Note: the PDK is modified. The flow below ran on IHP SG13G2 with a modified .lib file, in which the cells' delays, pin capacitances and power were randomly rescaled. The results are therefore not those of the original IHP SG13G2. The other PDK files (.lef, .gds, wire RC) are unchanged.

===== config.mk =====
export PLATFORM = ihp-sg13g2
export DESIGN_NAME = move_entry_conditioner
export DESIGN_NICKNAME = d
export VERILOG_FILES = /design/src/rtl/move_entry_conditioner.sv
export SDC_FILE = /design/constraint.sdc
export NUM_CORES = 1
export LEC_CHECK = 0
export BUFFER_PORTS_ARGS = -buffer_cell sg13g2_buf_2
export CORE_MARGIN = 17
export CORE_UTILIZATION = 55
export CTS_CLUSTER_DIAMETER = 60
export DETAILED_ROUTE_END_ITERATION = 7
export LIB_FILES = /design/modified/sg13g2_stdcell_typ_1p20V_25C.lib
export PLACE_DENSITY_LB_ADDON = 0.2
export SLEW_MARGIN = 30
export SYNTH_ARGS = -nofsm -noshare
export SYNTH_HDL_FRONTEND = slang
export SYNTH_SLANG_ARGS = --single-unit

===== constraint.sdc =====
create_clock -name clock -period 1.8 [get_ports clock]
set_input_delay 0.27 -clock clock [delete_from_list [all_inputs] [get_ports clock]]
set_output_delay 0.27 -clock clock [all_outputs]
set_load 0.02 [all_outputs]

===== src/rtl/move_entry_conditioner.sv =====
// Input conditioner for the tic-tac-toe game FSM. It synchronizes the move switches and both
// buttons, debounces the buttons, and forwards only ENTER presses that carry a legal move (1..9).
module move_entry_conditioner #(
  parameter int unsigned DEBOUNCE_CYCLES = 16
) (
  input  logic       clock,
  input  logic       reset_L,
  input  logic [3:0] hMoveSw,
  input  logic       enterRaw_L,
  input  logic       newGameRaw_L,
  output logic [3:0] hMove,
  output logic       enter_L,
  output logic       newGame_L,
  output logic       badMove
);

  localparam int unsigned CntW = $clog2(DEBOUNCE_CYCLES + 1);
  localparam logic [CntW-1:0] CntMax = CntW'(DEBOUNCE_CYCLES);
  localparam logic [CntW-1:0] CntOne = CntW'(1);

  // Button channel indices into the per-button arrays.
  localparam int unsigned Enter   = 0;
  localparam int unsigned NewGame = 1;

  typedef enum logic [1:0] {
    StUp,
    StDnPend,
    StDown,
    StUpPend
  } db_state_e;

  // Two-flop synchronizers. Buttons idle high, switches idle low.
  logic [3:0] sw_s1_q, sw_s2_q;
  logic [1:0] btn_s1_q, btn_s2_q;

  // Debouncer state per button.
  db_state_e       db_state_q [2];
  db_state_e       db_state_d [2];
  logic [CntW-1:0] db_cnt_q   [2];
  logic [CntW-1:0] db_cnt_d   [2];
  logic [CntW-1:0] cnt_inc    [2];
  logic [1:0]      press_ev;
  logic [1:0]      release_ev;

  // Output registers.
  logic [3:0] hmove_q, hmove_d;
  logic       enter_q, enter_d;
  logic       newgame_q, newgame_d;
  logic       bad_q, bad_d;
  logic       move_legal;

  // Synchronizer flops for all raw inputs.
  always_ff @(posedge clock or negedge reset_L) begin
    if (!reset_L) begin
      sw_s1_q  <= 4'd0;
      sw_s2_q  <= 4'd0;
      btn_s1_q <= 2'b11;
      btn_s2_q <= 2'b11;
    end else begin
      sw_s1_q  <= hMoveSw;
      sw_s2_q  <= sw_s1_q;
      btn_s1_q <= {newGameRaw_L, enterRaw_L};
      btn_s2_q <= btn_s1_q;
    end
  end

  // Debouncer next state: a level flips only after DEBOUNCE_CYCLES consecutive opposite samples.
  always_comb begin
    for (int i = 0; i < 2; i++) begin
      db_state_d[i] = db_state_q[i];
      db_cnt_d[i]   = db_cnt_q[i];
      cnt_inc[i]    = db_cnt_q[i] + CntOne;
      press_ev[i]   = 1'b0;
      release_ev[i] = 1'b0;
      unique case (db_state_q[i])
        StUp: begin
          if (!btn_s2_q[i]) begin
            // A one-cycle debounce settles on the very first opposite sample.
            if (CntOne == CntMax) begin
              db_state_d[i] = StDown;
              press_ev[i]   = 1'b1;
            end else begin
              db_state_d[i] = StDnPend;
              db_cnt_d[i]   = CntOne;
            end
          end
        end
        StDnPend: begin
          if (btn_s2_q[i]) begin
            db_state_d[i] = StUp;
            db_cnt_d[i]   = '0;
          end else if (cnt_inc[i] == CntMax) begin
            db_state_d[i] = StDown;
            db_cnt_d[i]   = '0;
            press_ev[i]   = 1'b1;
          end else begin
            db_cnt_d[i]   = cnt_inc[i];
          end
        end
        StDown: begin
          if (btn_s2_q[i]) begin
            if (CntOne == CntMax) begin
              db_state_d[i] = StUp;
              release_ev[i] = 1'b1;
            end else begin
              db_state_d[i] = StUpPend;
              db_cnt_d[i]   = CntOne;
            end
          end
        end
        StUpPend: begin
          if (!btn_s2_q[i]) begin
            db_state_d[i] = StDown;
            db_cnt_d[i]   = '0;
          end else if (cnt_inc[i] == CntMax) begin
            db_state_d[i] = StUp;
            db_cnt_d[i]   = '0;
            release_ev[i] = 1'b1;
          end else begin
            db_cnt_d[i]   = cnt_inc[i];
          end
        end
        default: begin
          db_state_d[i] = StUp;
          db_cnt_d[i]   = '0;
        end
      endcase
    end
  end

  // Debouncer state registers.
  always_ff @(posedge clock or negedge reset_L) begin
    if (!reset_L) begin
      for (int i = 0; i < 2; i++) begin
        db_state_q[i] <= StUp;
        db_cnt_q[i]   <= '0;
      end
    end else begin
      for (int i = 0; i < 2; i++) begin
        db_state_q[i] <= db_state_d[i];
        db_cnt_q[i]   <= db_cnt_d[i];
      end
    end
  end

  assign move_legal = (sw_s2_q != 4'd0) && (sw_s2_q <= 4'd9);

  // Output next state: ENTER is qualified by the move value, NEW GAME passes straight through.
  always_comb begin
    hmove_d = hmove_q;
    enter_d = enter_q;
    bad_d   = bad_q;
    if (press_ev[Enter]) begin
      if (move_legal) begin
        hmove_d = sw_s2_q;
        bad_d   = 1'b0;
        enter_d = 1'b0;
      end else begin
        // Illegal move: swallow the whole press so the game FSM never sees it.
        bad_d   = 1'b1;
      end
    end else if (release_ev[Enter]) begin
      enter_d = 1'b1;
    end
    newgame_d = !(db_state_d[NewGame] inside {StDown, StUpPend});
  end

  // Output registers.
  always_ff @(posedge clock or negedge reset_L) begin
    if (!reset_L) begin
      hmove_q   <= 4'd0;
      enter_q   <= 1'b1;
      newgame_q <= 1'b1;
      bad_q     <= 1'b0;
    end else begin
      hmove_q   <= hmove_d;
      enter_q   <= enter_d;
      newgame_q <= newgame_d;
      bad_q     <= bad_d;
    end
  end

  assign hMove     = hmove_q;
  assign enter_L   = enter_q;
  assign newGame_L = newgame_q;
  assign badMove   = bad_q;

endmodule


===== ihp-sg13g2_excerpts/config.mk =====
# Some lines of ihp-sg13g2/config.mk
# The design's config.mk overrides what is set with ?=.
export DONT_USE_CELLS += \
sg13g2_lgcp_1 \
sg13g2_sighold \
sg13g2_slgcp_1 \
sg13g2_dfrbp_2
export MIN_ROUTING_LAYER    ?= Metal2
export MAX_ROUTING_LAYER    ?= Metal5

===== ihp-sg13g2_excerpts/tech.lef =====
# Some lines of ihp-sg13g2/lef/sg13g2_tech.lef
LAYER Metal2
  TYPE ROUTING ;
  DIRECTION VERTICAL ;
  PITCH 0.48 ;
  WIDTH 0.20 ;
END Metal2
LAYER Metal3
  TYPE ROUTING ;
  DIRECTION HORIZONTAL ;
  PITCH 0.42 ;
  WIDTH 0.20 ;
END Metal3
LAYER Metal4
  TYPE ROUTING ;
  DIRECTION VERTICAL ;
  PITCH 0.48 ;
  WIDTH 0.20 ;
END Metal4
LAYER Metal5
  TYPE ROUTING ;
  DIRECTION HORIZONTAL ;
  PITCH 0.42 ;
  WIDTH 0.20 ;
END Metal5
# Some lines of ihp-sg13g2/lef/sg13g2_stdcell.lef
SITE CoreSite
  CLASS CORE ;
  SIZE 0.48 BY 3.78 ;
END CoreSite

===== ihp-sg13g2_excerpts/setRC.tcl =====
# Some lines of ihp-sg13g2/setRC.tcl
# Resistance in kohm and capacitance in pF, per um of wire. Final timing uses extracted values instead.
set_layer_rc -layer Metal2 -resistance 2.53519E-03 -capacitance 1.69121E-04
set_layer_rc -layer Metal3 -resistance 1.54329E-03 -capacitance 1.82832E-04
set_layer_rc -layer Metal4 -resistance 6.31424E-04 -capacitance 1.66454E-04
set_layer_rc -layer Metal5 -resistance 6.84051E-04 -capacitance 8.57431E-05
set_wire_rc -signal -resistance 2.07259E-03 -capacitance 1.73072E-04
set_wire_rc -clock -resistance 2.48603E-03 -capacitance 1.44812E-04

===== ihp-sg13g2_excerpts/modified/cells.lib =====
/* Modified .lib (not the original IHP SG13G2 values) */
/* An excerpt, not the whole library; the values are the modified ones that the flow read. It holds,
   for a selection of cell families, the type with the most instances after synthesis of run 1. It
   also covers part of the worst setup path after synthesis of run 1. Delay tables are given for
   some arcs of that path, cut to the rows and columns near its slews and loads. Further tables are
   examples, with their first few index points only. Everything else is left out. */
/* /design/modified/sg13g2_stdcell_typ_1p20V_25C.lib (modified) */
library (sg13g2_stdcell_typ_1p20V_25C) {
  delay_model : table_lookup;
  capacitive_load_unit (1,pf);
  leakage_power_unit : "1pW";
  time_unit : "1ns";
  voltage_unit : "1V";
  nom_voltage : 1.2;
  power_lut_template (POWER_7x7ds1) {
    variable_1 : input_transition_time;
    variable_2 : total_output_net_capacitance;
  }
  lu_table_template (TIMING_DELAY_7x7ds1) {
    variable_1 : input_net_transition;
    variable_2 : total_output_net_capacitance;
  }
  power_lut_template (passive_POWER_7x1ds1) {
    variable_1 : input_transition_time;
  }
  cell (sg13g2_a21oi_1) {
    area : 9.072;
    cell_leakage_power : 175.15;
    pin (Y) {
      direction : "output";
      function : "!((A1*A2)+B1)";
      timing () {
        related_pin : "A1";
        timing_sense : negative_unate;
        timing_type : combinational;
        cell_rise (TIMING_DELAY_7x7ds1) {
          index_1 ("0.0186, 0.0966");
          index_2 ("0.001, 0.0234, 0.039");
          values ( \
            "0.0731799, 0.278777, 0.419228", \
            "0.113331, 0.329413, 0.470526" \
          );
        }
      }
    }
    pin (A1) {
      direction : "input";
      capacitance : 0.00256183;
      rise_capacitance : 0.00253803;
      fall_capacitance : 0.00258563;
    }
    pin (A2) {
      direction : "input";
      capacitance : 0.00259207;
      rise_capacitance : 0.00263145;
      fall_capacitance : 0.00255269;
    }
    pin (B1) {
      direction : "input";
      capacitance : 0.00244655;
      rise_capacitance : 0.00250648;
      fall_capacitance : 0.00238662;
    }
  }
  cell (sg13g2_and2_1) {
    area : 9.072;
    cell_leakage_power : 390.812;
    pin (X) {
      direction : "output";
      function : "(A*B)";
      timing () {
        related_pin : "A";
        timing_sense : positive_unate;
        timing_type : combinational;
        cell_rise (TIMING_DELAY_7x7ds1) {
          index_1 ("0.0186, 0.0966, 0.174");
          index_2 ("0.001, 0.0234, 0.039");
          values ( \
            "0.0914905, 0.186413, 0.246723", \
            "0.135912, 0.232178, 0.292383", \
            "0.165063, 0.262469, 0.322986" \
          );
        }
      }
    }
    pin (A) {
      direction : "input";
      capacitance : 0.00183064;
      rise_capacitance : 0.00183195;
      fall_capacitance : 0.00182933;
    }
    pin (B) {
      direction : "input";
      capacitance : 0.00182601;
      rise_capacitance : 0.00186444;
      fall_capacitance : 0.00178757;
    }
  }
  cell (sg13g2_buf_8) {
    area : 23.5872;
    cell_leakage_power : 1496.21;
    pin (X) {
      direction : "output";
      function : "A";
      timing () {
        related_pin : "A";
        timing_sense : positive_unate;
        timing_type : combinational;
        cell_rise (TIMING_DELAY_7x7ds1) {
          index_1 ("0.0186, 0.0966, 0.174");
          index_2 ("0.001, 0.1872");
          values ( \
            "0.0670445, 0.154453", \
            "0.112414, 0.201234", \
            "0.141931, 0.233107" \
          );
        }
      }
    }
    pin (A) {
      direction : "input";
      capacitance : 0.00736657;
      rise_capacitance : 0.00748961;
      fall_capacitance : 0.00724354;
    }
  }
  cell (sg13g2_dfrbpq_1) {
    area : 48.9888;
    cell_leakage_power : 908.718;
    pin (Q) {
      direction : "output";
      function : "IQ";
      timing () {
        related_pin : "CLK";
        timing_sense : non_unate;
        timing_type : rising_edge;
        cell_rise (TIMING_DELAY_7x7ds1) {
          index_1 ("0.0186, 0.0966");
          index_2 ("0.001, 0.0234");
          values ( \
            "0.181322, 0.257005", \
            "0.224904, 0.301254" \
          );
        }
      }
    }
    pin (CLK) {
      direction : "input";
      capacitance : 0.00218805;
      rise_capacitance : 0.00234579;
      fall_capacitance : 0.00200402;
      internal_power () {
        rise_power (passive_POWER_7x1ds1) {
          index_1 ("0.0186, 0.0966, 0.174");
          values ( \
            "0.0194424, 0.0187625, 0.0188089" \
          );
        }
      }
    }
    pin (D) {
      direction : "input";
      capacitance : 0.0011215;
      rise_capacitance : 0.00111353;
      fall_capacitance : 0.00112948;
    }
    pin (RESET_B) {
      direction : "input";
      capacitance : 0.00401846;
      rise_capacitance : 0.00402631;
      fall_capacitance : 0.00401192;
    }
    ff (IQ,IQN) {
      clear : "RESET_B'";
      clocked_on : "CLK";
      next_state : "D";
    }
  }
  cell (sg13g2_inv_1) {
    area : 5.4432;
    cell_leakage_power : 182.079;
    pin (Y) {
      direction : "output";
      function : "!(A)";
      timing () {
        related_pin : "A";
        timing_sense : negative_unate;
        timing_type : combinational;
        cell_rise (TIMING_DELAY_7x7ds1) {
          index_1 ("0.0186, 0.0966");
          index_2 ("0.001, 0.0234");
          values ( \
            "0.0263228, 0.108668", \
            "0.0509868, 0.163045" \
          );
        }
      }
    }
    pin (A) {
      direction : "input";
      capacitance : 0.00215059;
      rise_capacitance : 0.0021894;
      fall_capacitance : 0.00211178;
    }
  }
  cell (sg13g2_mux2_1) {
    area : 18.144;
    cell_leakage_power : 504.995;
    pin (X) {
      direction : "output";
      function : "(!S*A0)+(S*A1)";
      timing () {
        related_pin : "A0";
        timing_sense : positive_unate;
        timing_type : combinational;
        cell_rise (TIMING_DELAY_7x7ds1) {
          index_1 ("0.0186, 0.0966, 0.174");
          index_2 ("0.001, 0.0234");
          values ( \
            "0.0832059, 0.157582", \
            "0.120608, 0.195335", \
            "0.14606, 0.221728" \
          );
        }
      }
      internal_power () {
        related_pin : "S";
        rise_power (POWER_7x7ds1) {
          index_1 ("0.0186, 0.0966");
          index_2 ("0.001, 0.0234, 0.039");
          values ( \
            "0.0117998, 0.0122946, 0.0123303", \
            "0.0116811, 0.0121507, 0.0122267" \
          );
        }
      }
    }
    pin (A0) {
      direction : "input";
      capacitance : 0.002002;
      rise_capacitance : 0.00203257;
      fall_capacitance : 0.00197142;
    }
    pin (A1) {
      direction : "input";
      capacitance : 0.00207692;
      rise_capacitance : 0.00210737;
      fall_capacitance : 0.00204647;
    }
    pin (S) {
      direction : "input";
      capacitance : 0.00363622;
      rise_capacitance : 0.00366954;
      fall_capacitance : 0.0036029;
    }
  }
  cell (sg13g2_nand3_1) {
    area : 9.072;
    cell_leakage_power : 207.5;
    pin (Y) {
      direction : "output";
      function : "!(A*B*C)";
      timing () {
        related_pin : "C";
        timing_sense : negative_unate;
        timing_type : combinational;
        cell_fall (TIMING_DELAY_7x7ds1) {
          index_1 ("0.0966, 0.174, 0.3294");
          index_2 ("0.001, 0.0234");
          values ( \
            "0.0920111, 0.248377", \
            "0.110877, 0.277703", \
            "0.136806, 0.327926" \
          );
        }
      }
    }
    pin (A) {
      direction : "input";
      capacitance : 0.00267819;
      rise_capacitance : 0.00271164;
      fall_capacitance : 0.00264473;
    }
    pin (B) {
      direction : "input";
      capacitance : 0.00279883;
      rise_capacitance : 0.00289687;
      fall_capacitance : 0.00270079;
    }
    pin (C) {
      direction : "input";
      capacitance : 0.00277063;
      rise_capacitance : 0.00288323;
      fall_capacitance : 0.00265802;
    }
  }
  cell (sg13g2_nand4_1) {
    area : 10.8864;
    pin (Y) {
      direction : "output";
      function : "!(A*B*C*D)";
      timing () {
        related_pin : "A";
        timing_sense : negative_unate;
        timing_type : combinational;
        cell_fall (TIMING_DELAY_7x7ds1) {
          index_1 ("0.0186, 0.0966");
          index_2 ("0.001, 0.0234, 0.039");
          values ( \
            "0.0634278, 0.262193, 0.398174", \
            "0.092445, 0.299146, 0.435636" \
          );
        }
      }
    }
    pin (A) {
      direction : "input";
      capacitance : 0.00267006;
      rise_capacitance : 0.0026993;
      fall_capacitance : 0.00264081;
    }
    pin (B) {
      direction : "input";
      capacitance : 0.00279962;
      rise_capacitance : 0.00288949;
      fall_capacitance : 0.00270973;
    }
    pin (C) {
      direction : "input";
      capacitance : 0.00281704;
      rise_capacitance : 0.00291873;
      fall_capacitance : 0.00271534;
    }
    pin (D) {
      direction : "input";
      capacitance : 0.00278939;
      rise_capacitance : 0.00290278;
      fall_capacitance : 0.002676;
    }
  }
  cell (sg13g2_nor2_1) {
    area : 7.2576;
    cell_leakage_power : 194.87;
    pin (Y) {
      direction : "output";
      function : "!(A+B)";
    }
    pin (A) {
      direction : "input";
      capacitance : 0.00325353;
      rise_capacitance : 0.00322303;
      fall_capacitance : 0.00328402;
    }
    pin (B) {
      direction : "input";
      capacitance : 0.00312339;
      rise_capacitance : 0.00320226;
      fall_capacitance : 0.00304451;
    }
  }
  cell (sg13g2_nor3_1) {
    area : 9.072;
    pin (Y) {
      direction : "output";
      function : "!(A+B+C)";
      timing () {
        related_pin : "C";
        timing_sense : negative_unate;
        timing_type : combinational;
        cell_rise (TIMING_DELAY_7x7ds1) {
          index_1 ("0.174, 0.3294, 0.6408");
          index_2 ("0.001, 0.0234");
          values ( \
            "0.17448, 0.571321", \
            "0.216168, 0.679584", \
            "0.276354, 0.85657" \
          );
        }
      }
    }
    pin (A) {
      direction : "input";
      capacitance : 0.00322175;
      rise_capacitance : 0.00317804;
      fall_capacitance : 0.00326545;
    }
    pin (B) {
      direction : "input";
      capacitance : 0.00323382;
      rise_capacitance : 0.00322354;
      fall_capacitance : 0.00324411;
    }
    pin (C) {
      direction : "input";
      capacitance : 0.00310167;
      rise_capacitance : 0.00318451;
      fall_capacitance : 0.00301883;
    }
  }
  cell (sg13g2_o21ai_1) {
    area : 9.072;
    cell_leakage_power : 335.596;
    pin (Y) {
      direction : "output";
      function : "!((A1+A2)*B1)";
      timing () {
        related_pin : "A2";
        timing_sense : negative_unate;
        timing_type : combinational;
        cell_rise (TIMING_DELAY_7x7ds1) {
          index_1 ("0.0186, 0.0966");
          index_2 ("0.001, 0.0234");
          values ( \
            "0.105271, 0.389455", \
            "0.158215, 0.453586" \
          );
        }
      }
      internal_power () {
        related_pin : "B1";
        rise_power (POWER_7x7ds1) {
          index_1 ("0.0186, 0.0966");
          index_2 ("0.001, 0.0234");
          values ( \
            "0.00200232, 0.00260952", \
            "0.00182099, 0.00233046" \
          );
        }
      }
    }
    pin (A1) {
      direction : "input";
      capacitance : 0.0030344;
      rise_capacitance : 0.00311776;
      fall_capacitance : 0.00295103;
    }
    pin (A2) {
      direction : "input";
      capacitance : 0.00300654;
      rise_capacitance : 0.00317479;
      fall_capacitance : 0.00283829;
    }
    pin (B1) {
      direction : "input";
      capacitance : 0.00288867;
      rise_capacitance : 0.00296966;
      fall_capacitance : 0.00280768;
    }
  }
  cell (sg13g2_xor2_1) {
    area : 14.5152;
    cell_leakage_power : 447.257;
    pin (X) {
      direction : "output";
      function : "(A^B)";
      timing () {
        related_pin : "A";
        timing_sense : non_unate;
        timing_type : combinational;
        cell_rise (TIMING_DELAY_7x7ds1) {
          index_1 ("0.0186, 0.0966, 0.174");
          index_2 ("0.001, 0.0234, 0.039");
          values ( \
            "0.114516, 0.371801, 0.548014", \
            "0.170312, 0.436346, 0.613133", \
            "0.204457, 0.490679, 0.668946" \
          );
        }
      }
    }
    pin (A) {
      direction : "input";
      capacitance : 0.00407914;
      rise_capacitance : 0.00412769;
      fall_capacitance : 0.00403058;
    }
    pin (B) {
      direction : "input";
      capacitance : 0.00364628;
      rise_capacitance : 0.00370391;
      fall_capacitance : 0.00358866;
    }
  }
}

The following results are with the modified .lib, not the original.
# After elaboration in Yosys (flattened, before gate mapping)
# Cells that the tools add are included.
# W data, S select, Z words.
[word_totals]
wordCells = 79
in_bits = 8
regBits = 33
output_inout_bits = 7
[op_classes]
reduce_logical = 12
order_cmp = 1
muxes = 35
n_addsub = 2
eq_ne = 17
[op_table]
columns = ["op", "n"]
rows = [
  ["$mux W5", 10],
  ["$pmux W5 S4", 2],
  ["$mux W2", 12],
  ["$pmux W2 S4", 2],
  ["$eq A2 B2 Y1 const B", 6],
  ["$add A5 B1 Y5 const B", 2],
  ["$eq A5 B5 Y1 const B", 2],
  ["$mux W1", 9],
  ["$ne A2 B2 Y1 const B", 4],
  ["$reduce_and A2 Y1", 4],
  ["$ne A3 B3 Y1 const B", 2],
  ["$eq A2 B1 Y1 const B", 2],
  ["$le A4 B4 Y1 const B", 1],
  ["$logic_not A2 Y1", 2],
  ["$reduce_and A4 Y1", 1],
  ["$reduce_bool A2 Y1", 2],
  ["$reduce_bool A4 Y1", 1],
  ["$ne A2 B1 Y1 const B", 1],
  ["$logic_and A1 B1 Y1", 1],
  ["$logic_not A1 Y1", 1],
]

# Logic depth before layout (Yosys ltp)
# Gate-level depths: netlist of run 1.
[logic_depth]
depth_word = 8
depth_mapped = 5
depth_no_buf = 4

# Least setup slack after synthesis of run 1
# No wires, ideal clock.
[synth_path]
kind = "register -> register"
from = "register db_state_q[2] (netlist bit)"
to = "register enter_q, in the netlist enter_L"
synth_period_minus_slack_ns = 1.262
arrival_time_ns = 1.095
path_buffers = 1
required_time_ns = 1.634
path_slack_ns = 0.538
setup_ns = 0.166
path_stages_with_launch = 6
cell_sequence = "dfrbpq_1 buf_8 nand4_1 nor3_1 nand3_1 o21ai_1"
[synth_between]
elab_chain_cells = 4
elab_cells_between_ends = 8
cone_classes = "3 x eq/ne; 3 x mux; 2 x reduce/logical"
[synth_rtl]
columns = ["item", "line_no", "text"]
rows = [
  ["start, declared", "37", "db_state_e db_state_q [2];"],
  ["start signal, assigned by index", "135", "db_state_q[i] <= StUp;"],
  ["start signal, assigned by index", "140", "db_state_q[i] <= db_state_d[i];"],
  ["$eq A2 B1 Y1 / $eq A2 B2 Y1 (equally long branches)", "75", "unique case (db_state_q[i])"],
  ["$mux W1", "75", ""],
  ["$ne A2 B1 Y1 (no line) / $reduce_bool A2 Y1 (equally long branches)", "--", ""],
  ["$reduce_and A2 Y1 (no line)", "--", ""],
  ["end signal, assigned", "177", "enter_q <= enter_d;"],
  ["end, declared", "47", "logic enter_q, enter_d;"],
]
# Several ways; a longest one is shown, not always the timed one.
# A chain may end at the register's enable or synchronous reset.

# Worst setup path after layout of run 1
[layout_path]
from = "register db_cnt_q[5] (netlist bit)"
to = "register enter_q, in the netlist enter_L"
[layout_between]
elab_chain_cells = 7
elab_cells_between_ends = 11
cone_classes = "1 x add/sub; 2 x eq/ne; 6 x mux; 2 x reduce/logical"
[layout_rtl]
columns = ["item", "line_no", "text"]
rows = [
  ["start, declared", "39", "logic [CntW-1:0] db_cnt_q [2];"],
  ["start signal, assigned by index", "141", "db_cnt_q[i] <= db_cnt_d[i];"],
  ["$add A5 B1 Y5 *", "72", "cnt_inc[i] = db_cnt_q[i] + CntOne;"],
  ["$eq A5 B5 Y1 *", "92, 115", ""],
  ["$mux W1 *", "92, 115", ""],
  ["$mux W1 (on tied branches)", "89, 112", ""],
  ["$mux W1", "75", ""],
  ["$ne A2 B1 Y1 (no line) / $reduce_bool A2 Y1 (equally long branches)", "--", ""],
  ["$reduce_and A2 Y1 (no line)", "--", ""],
]
# Every way passes the cells marked *; elsewhere a longest branch is shown, timed or not.

# Use of the excerpt's cells after synthesis of run 1
[synth_cell_usage]
columns = ["lib_cell", "n", "total_area_um2"]
rows = [
  ["dfrbpq_1", 33, 1616.6],
  ["o21ai_1", 10, 90.7],
  ["inv_1", 8, 43.5],
  ["nand3_1", 7, 63.5],
  ["xor2_1", 6, 87.1],
  ["mux2_1", 5, 90.7],
  ["nor2_1", 5, 36.3],
  ["nand4_1", 3, 32.7],
  ["a21oi_1", 3, 27.2],
  ["nor3_1", 3, 27.2],
  ["and2_1", 2, 18.1],
  ["buf_8", 1, 23.6],
  ["other types (10)", 19, 217.7],
  ["all cells", 105, 2375.0],
]

# Cell delays on the worst setup path before layout of run 1
# No wires, ideal clock.
[synth_launch]
kind = "register -> register"
launch_clock_arrival_ns = 0.0000
[synth_arcs]
columns = ["lib_cell", "arc", "edges", "input_slew_ns", "load_pF", "arc_delay_ns"]
rows = [
  ["dfrbpq_1", "CLK->Q", "rise->rise", 0.0000, 0.0075, 0.1928],
  ["buf_8", "A->X", "rise->rise", 0.0488, 0.0238, 0.0954],
  ["nand4_1", "A->Y", "rise->fall", 0.0321, 0.0120, 0.1666],
  ["nor3_1", "C->Y", "fall->rise", 0.1898, 0.0098, 0.3367],
  ["nand3_1", "C->Y", "rise->fall", 0.3252, 0.0028, 0.1517],
  ["o21ai_1", "A2->Y", "fall->rise", 0.0854, 0.0011, 0.1521],
]
[synth_capture]
arrival_time_ns = 1.0954
required_time_ns = 1.6335
path_slack_ns = 0.5381

The following results are with the modified .lib, not the original.
==> impl_metrics.yaml, run 1 <==
clock_tree:
  numCtsBuffers: 9
  cts_hold_buf: 0
  htreeDepth: 3
  post-cts-setup-buffers: 0
  cts_sinks: 33
  clk_pin_slew_worst_paths_ns: 0.06
  cts_root_buf: "buf_2"
  cts_tree: "built"
  cts.path.max_buffers: 2
  clock_latency_ns: 0.27
  post_cts_resized: 0
worst_setup_path:
  endpoint_kind: "flop"
  reg2reg_to: "enter_L"
  cp.required_ns: 1.92
  cp-startpoint: "db_cnt_q[5]"
  r2r_cells: 4
  r2r_start: "db_cnt_q[5]"
  r2r_slack_ns: 0.33
  critPathSlowestCell: "nor4_1"
  slowest_delay_ns: 0.38
  cp.arrival_ns: 1.58
  cp-start-kind: "flop"
  crit_end: "enter_L"
  worst-setup-path-type: "reg -> reg"
  cp_cell_sequence: "nand4_1 > nor4_1 > a21o_1 > o21ai_1"
  crit_fanout: 7
cells_and_area:
  area_growth_pct: 12.30
  nets: 143
  final_common_cell: "dfrbpq_1"
  n_antenna_cell: 0
  layout_common_cells: "33 x dfrbpq_1, 30 x buf_2, 10 x o21ai_1, 8 x inv_1, 7 x nand3_1"
  drive_gt1_frac: 0.2357
routing:
  metal3_length_mm: 1.264
  wl_metal4_um: 19
  wirelength_metal2_mm: 1.635
  viasPerCell: 5.750
  drtIter0Drc: 49
  avgRoutedWirePerCell_um: 20.85
  num_vias: 805
  drc_errors: 0
  drt_wl_total_mm: 2.919
  ant_nets: 0
  firstDrtPassIters: 4
pwr:
  p_seq_frac: 0.788
  p_sw_frac: 0.07947
  peakVddDrop_v: 0.006115
  p_per_area_mw_per_mm2: 850.8
  comb_power_share: 0.025
  power.total_uw: 2269
  p_switching_uw: 180.4
  static-leakage-power_uw: 0.1528
  p_int_uw: 2089
  clockPowerShare: 0.188
yosys:
  ys_ff_latch: 33
  syn-num-nets: 113
  synthDistinctLibCells: 22
  synth_warnings: 1
  syn_area_per_cell_um2: 22.62
  synth_area_mm2: 0.002375
  ys.flop_type: "dfrbpq_1"
  synthCells: 105
  synth-seq-area-share: 0.6807
global_routing:
  grt_max_degree: 9
  grt_remaining_overflow: 0
  grt_first_pass_wirelength_mm: 4.744
  grt_usage: 0.04739
  antenna_found_initial: 0
  grt_pass1_vias: 820
timing:
  fin_crit_sh: 0.8165
  slew_violations: 0
  period_minus_slack_ns: 1.470
  skew_ns: 0.005922
  timing.hold.ws_ns: 0.09746
  fin_ws_ns: 0.3303
  rsz0062_at_grt: "no"
  fmax_mhz: 680.4
  worst_pin_slew_ns: 0.4118
  drv_fanout: 0
  tns_ns: 0
  finalSetupViolCount: 0
  max_slew_margin: 0.8358
  hold_viol: 0
job:
  cap_violations: 0
hold_path:
  hp-class: "in -> reg"
die:
  rows: 16
  ioPinCount: 15
  die_h_um: 99.72
  coreArea_mm2: 0.003948
  start_util: 0.6016
  die_w_um: 99.72
  nWellTaps: 0
  die_area_mm2: 0.009943
placed_design:
  dp_slack_ns: 0.3369
  port_buffers: 14
  dpl.hpwl_mm: 2.152
  gp_congestion: 0.4745
run_status:
  status: "completed"
stage by stage:
step | utilization | cell area, um2 | instances
3_5_place_dp | 0.6388 | 2522 | 124
6_report | 0.6756 | 2667 | 140
4_1_cts | 0.6756 | 2667 | 140
3_3_place_gp | 0.6388 | 2522 | 124
5_1_grt | 0.6756 | 2667 | 140
2_1_floorplan | - | 2375 | 105
cell type report:
class,count,area [um2]
Fill cell,180,1281
Inverter,8,43.55
Clock buffer,16,145.2
Multi-Input combinational cell,63,691.3
Sequential cell,33,1617
Timing Repair Buffer,20,170.6
cell families (layout without fill, tap and decap cells):
| kind of cell | Yosys count | count (layout) | synth area share |
|---|---|---|---|
| mux | 6 | 6 | 0.04660 |
| flops | 33 | 33 | 0.6807 |
| simple gates | 34 | 34 | 0.1352 |
| xor+xnor | 8 | 8 | 0.04889 |
| compound gates | 15 | 15 | 0.06035 |
| buf+inv | 9 | 44 | 0.02827 |
flip-flops by register name, indices dropped and copies added, names as in the netlist:
register,cells
btn_s1_q,2
hMove,4
btn_s2_q,2
db_state_q,4
db_cnt_q,10
badMove,1
sw_s1_q,4
enter_L,1
newGame_L,1
sw_s2_q,4
how the worst min path moves through the flow:
stage                  end  cells past startpoint         from  slack (ns)
6_report        sw_s1_q[3]                      1   hMoveSw[3]         0.1
5_1_grt         sw_s1_q[3]                      1   hMoveSw[3]        0.03
4_1_cts         sw_s1_q[3]                      1   hMoveSw[3]        0.07
3_5_place_dp    sw_s2_q[2]                      0   sw_s1_q[2]        0.22
3_3_place_gp    sw_s2_q[0]                      0   sw_s1_q[0]        0.21
2_1_floorplan  btn_s2_q[0]                      0  btn_s1_q[0]        0.21
cells in the mapped netlist, drive strengths merged (3+ instances only):
| master | n | share of area |
|---|---|---|
| nand3 | 7 | 0.027 |
| nor3 | 3 | 0.011 |
| mux2 | 6 | 0.047 |
| nand4 | 3 | 0.014 |
| a21oi | 3 | 0.011 |
| xor2 | 6 | 0.037 |
| inv | 8 | 0.018 |
| dfrbpq | 33 | 0.68 |
| nor2 | 5 | 0.015 |
| o21ai | 10 | 0.038 |
| nor4 | 3 | 0.018 |
| nand2 | 6 | 0.020 |
power groups by stage:
stage / sequential, uW / combinational [uW] / clock (uW)
CTS: 1790 / 56.0 / 437
global route: 1790 / 61.2 / 473
detailed placement: 1810 / 55.8 / 0
floorplan: 1810 / 36.0 / 0
global placement: 1810 / 53.9 / 0
finish: 1790 / 56.0 / 426
critical path: cells and delay by family (launching register included):
kind | cells | cell delay, ns
AOI/OAI and AO/OA | 2 | 0.39
DFF | 1 | 0.29
and+or+nand+nor | 2 | 0.64
per-layer routing:
metal / vias to the layer above / GRT usage / part of all wire
Metal1: 452 / - / -
Metal2: 349 / 0.1172 / 0.56
Metal3: 4 / 0.07721 / 0.43
Metal4: 0 / 0 / 0.0065
Metal5: - / 0 / 0
No activity file was read; power rests on OpenSTA's default activity.
==> run 2: changes to the inputs <==
==> constraint.sdc (replaced) <==
create_clock -name clock -period 1.5 [get_ports clock]
set_input_delay 0.225 -clock clock [delete_from_list [all_inputs] [get_ports clock]]
set_output_delay 0.225 -clock clock [all_outputs]
set_load 0.02 [all_outputs]
The following results are with the modified .lib, not the original.
==> run 2 against run 1 <==
Effect of this change:
- clock skew is 0.0018 ns higher
- sequential share of layout area is 0.85 points lower
- worst setup slack worse by 0.17 ns
- wire length is 8.8% higher
- global-route usage is 0.32 points higher
- fmax is 9.8% higher
- clock-buffer cell count stayed put
- cell count is 3.6% higher
- first-iteration DRC count is 6.1% higher
- via count is 5.0% higher
- worst hold slack worse by 0.050 ns
- total power is 21% higher
- highest routed layer unchanged
==> impl_metrics.yaml, run 2 (same netlist as run 1, synthesis figures left out) <==
run_status:
  status: "completed"
pwr:
  p_per_area_mw_per_mm2: 1012
  static-leakage-power_uw: 0.1531
  peakVddDrop_v: 0.01090
  power.total_uw: 2738
worst_setup_path:
  cp_cell_sequence: "nand4_1 > nor4_2 > buf_2 > nand2_2 > mux2_1"
  reg2reg_to: "hMove[3]"
  worst-setup-path-type: "reg -> reg"
  slowest_delay_ns: 0.27
  crit_fanout: 5
  r2r_cells: 5
  r2r_start: "db_cnt_q[7]"
  worst-path-buf-inv: 1
  cp_top_family: "simple AND/OR/NAND/NOR gates"
  cp.required_ns: 1.64
  cp-start-kind: "flop"
  critPathSlowestCell: "dfrbpq_1"
  r2r_slack_ns: 0.16
  endpoint_kind: "flop"
  cp.arrival_ns: 1.48
routing:
  num_vias: 845
  avgRoutedWirePerCell_um: 21.91
  viasPerCell: 5.828
  drc_errors: 0
  drtIter0Drc: 52
  firstDrtPassIters: 4
  wirelength_metal2_mm: 1.804
  ant_nets: 0
  metal3_length_mm: 1.352
  wl_metal4_um: 20
  drt_wl_total_mm: 3.177
hold_path:
  min-delay-start: "hMoveSw[2]"
  min_to: "sw_s1_q[2]"
  hp-class: "in -> reg"
  min_path_cells: 1
global_routing:
  grt_max_degree: 9
  grt_pass1_vias: 903
  grt_remaining_overflow: 0
  grt_first_pass_wirelength_mm: 5.227
  antenna_found_initial: 0
  grt_usage: 0.05064
timing:
  slew_violations: 0
  hold_viol: 0
  fmax_mhz: 746.9
  rsz0062_at_grt: "no"
  tns_ns: 0
  fin_crit_sh: 0.8926
  drv_fanout: 0
  worst_pin_slew_ns: 0.3508
  max_slew_margin: 0.8601
  period_minus_slack_ns: 1.339
  skew_ns: 0.007767
  finalSetupViolCount: 0
cells_and_area:
  final_common_cell: "dfrbpq_1"
  drive_gt1_frac: 0.2345
  largest-register: "db_cnt_q"
  fin_util: 0.6852
  final_cells: 145
  layout_common_cells: "33 x dfrbpq_1, 31 x buf_2, 10 x o21ai_1, 10 x buf_1, 8 x inv_1"
  fill_cells: 169
  nets: 148
  area_growth_pct: 13.90
  n_antenna_cell: 0
  largest_reg_flops: 10
die:
  rows: 16
  coreArea_mm2: 0.003948
  die_area_mm2: 0.009943
  start_util: 0.6016
  die_h_um: 99.72
  die_w_um: 99.72
  nWellTaps: 0
  ioPinCount: 15
placed_design:
  port_buffers: 14
  gp_congestion: 0.4744
  placed_cells: 128
  dpl.hpwl_mm: 2.326
clock_tree:
  cts.path.max_buffers: 2
  cts_root_buf: "buf_2"
  post_cts_resized: 0
  cts_sinks: 33
  cts_tree: "built"
  clock_latency_ns: 0.27
  clk_pin_slew_worst_paths_ns: 0.06
  numCtsBuffers: 9
  htreeDepth: 3
job:
  cap_violations: 0
run 2: changes by cell type in the layout (fill, tap and decap cells not counted):
cell and delta:
buf_2 +1, buf_1 +4
run 2: metal layers:
layer / GRT usage / part of all wire / vias to the layer above
Metal3: 0.08100 / 0.43 / 6
Metal4: 0 / 0.0063 / 0
Metal2: 0.1272 / 0.57 / 380
Metal5: 0 / 0 / -
Metal1: - / - / 459
run 2: power breakdown:
group          internal [uW]  switching, uW
clock network            344            177
registers               2120           16.3
logic                   39.4           35.9
total                   2510            229
run 2: area by class of cell:
type | count | area [um2] | share of cell area
flip-flops and latches | 33 | 1617 | 0.5976
inverters | 8 | 43.55 | 0.01610
multi-input cells | 63 | 691.3 | 0.2555
repair buffers | 25 | 208.7 | 0.07713
clock buffers | 16 | 145.2 | 0.05366
run 2: worst max-delay path by stage:
stage,endpoint,slack (ns),cells after the start,startpoint
global route,enter_L,0.01,4,db_cnt_q[7]
CTS,hMove[3],0.11,4,db_cnt_q[7]
detailed placement,hMove[2],0.14,4,db_cnt_q[7]
finish,hMove[3],0.16,5,db_cnt_q[7]
global placement,hMove[0],0.19,4,db_cnt_q[7]
floorplan,enter_L,0.24,5,db_state_q[2]
run 2: stage by stage:
| stage | area [um2] | hold WS (ns) | setup WS, ns |
|---|---|---|---|
| finish | 2705 | 0.04745 | 0.1611 |
| global route | 2705 | 0.002347 | 0.01360 |
| CTS | 2696 | 0.03315 | 0.1085 |
| detailed placement | 2551 | 0.2138 | 0.1418 |
| global placement | 2551 | 0.2140 | 0.1905 |
| floorplan | 2375 | 0.2127 | 0.2381 |
run 2: repair_timing:
item / CTS / global route
setup buffers: 0 / 1
hold buffers: 0 / 0
setup endpoints to repair: 0 / 5
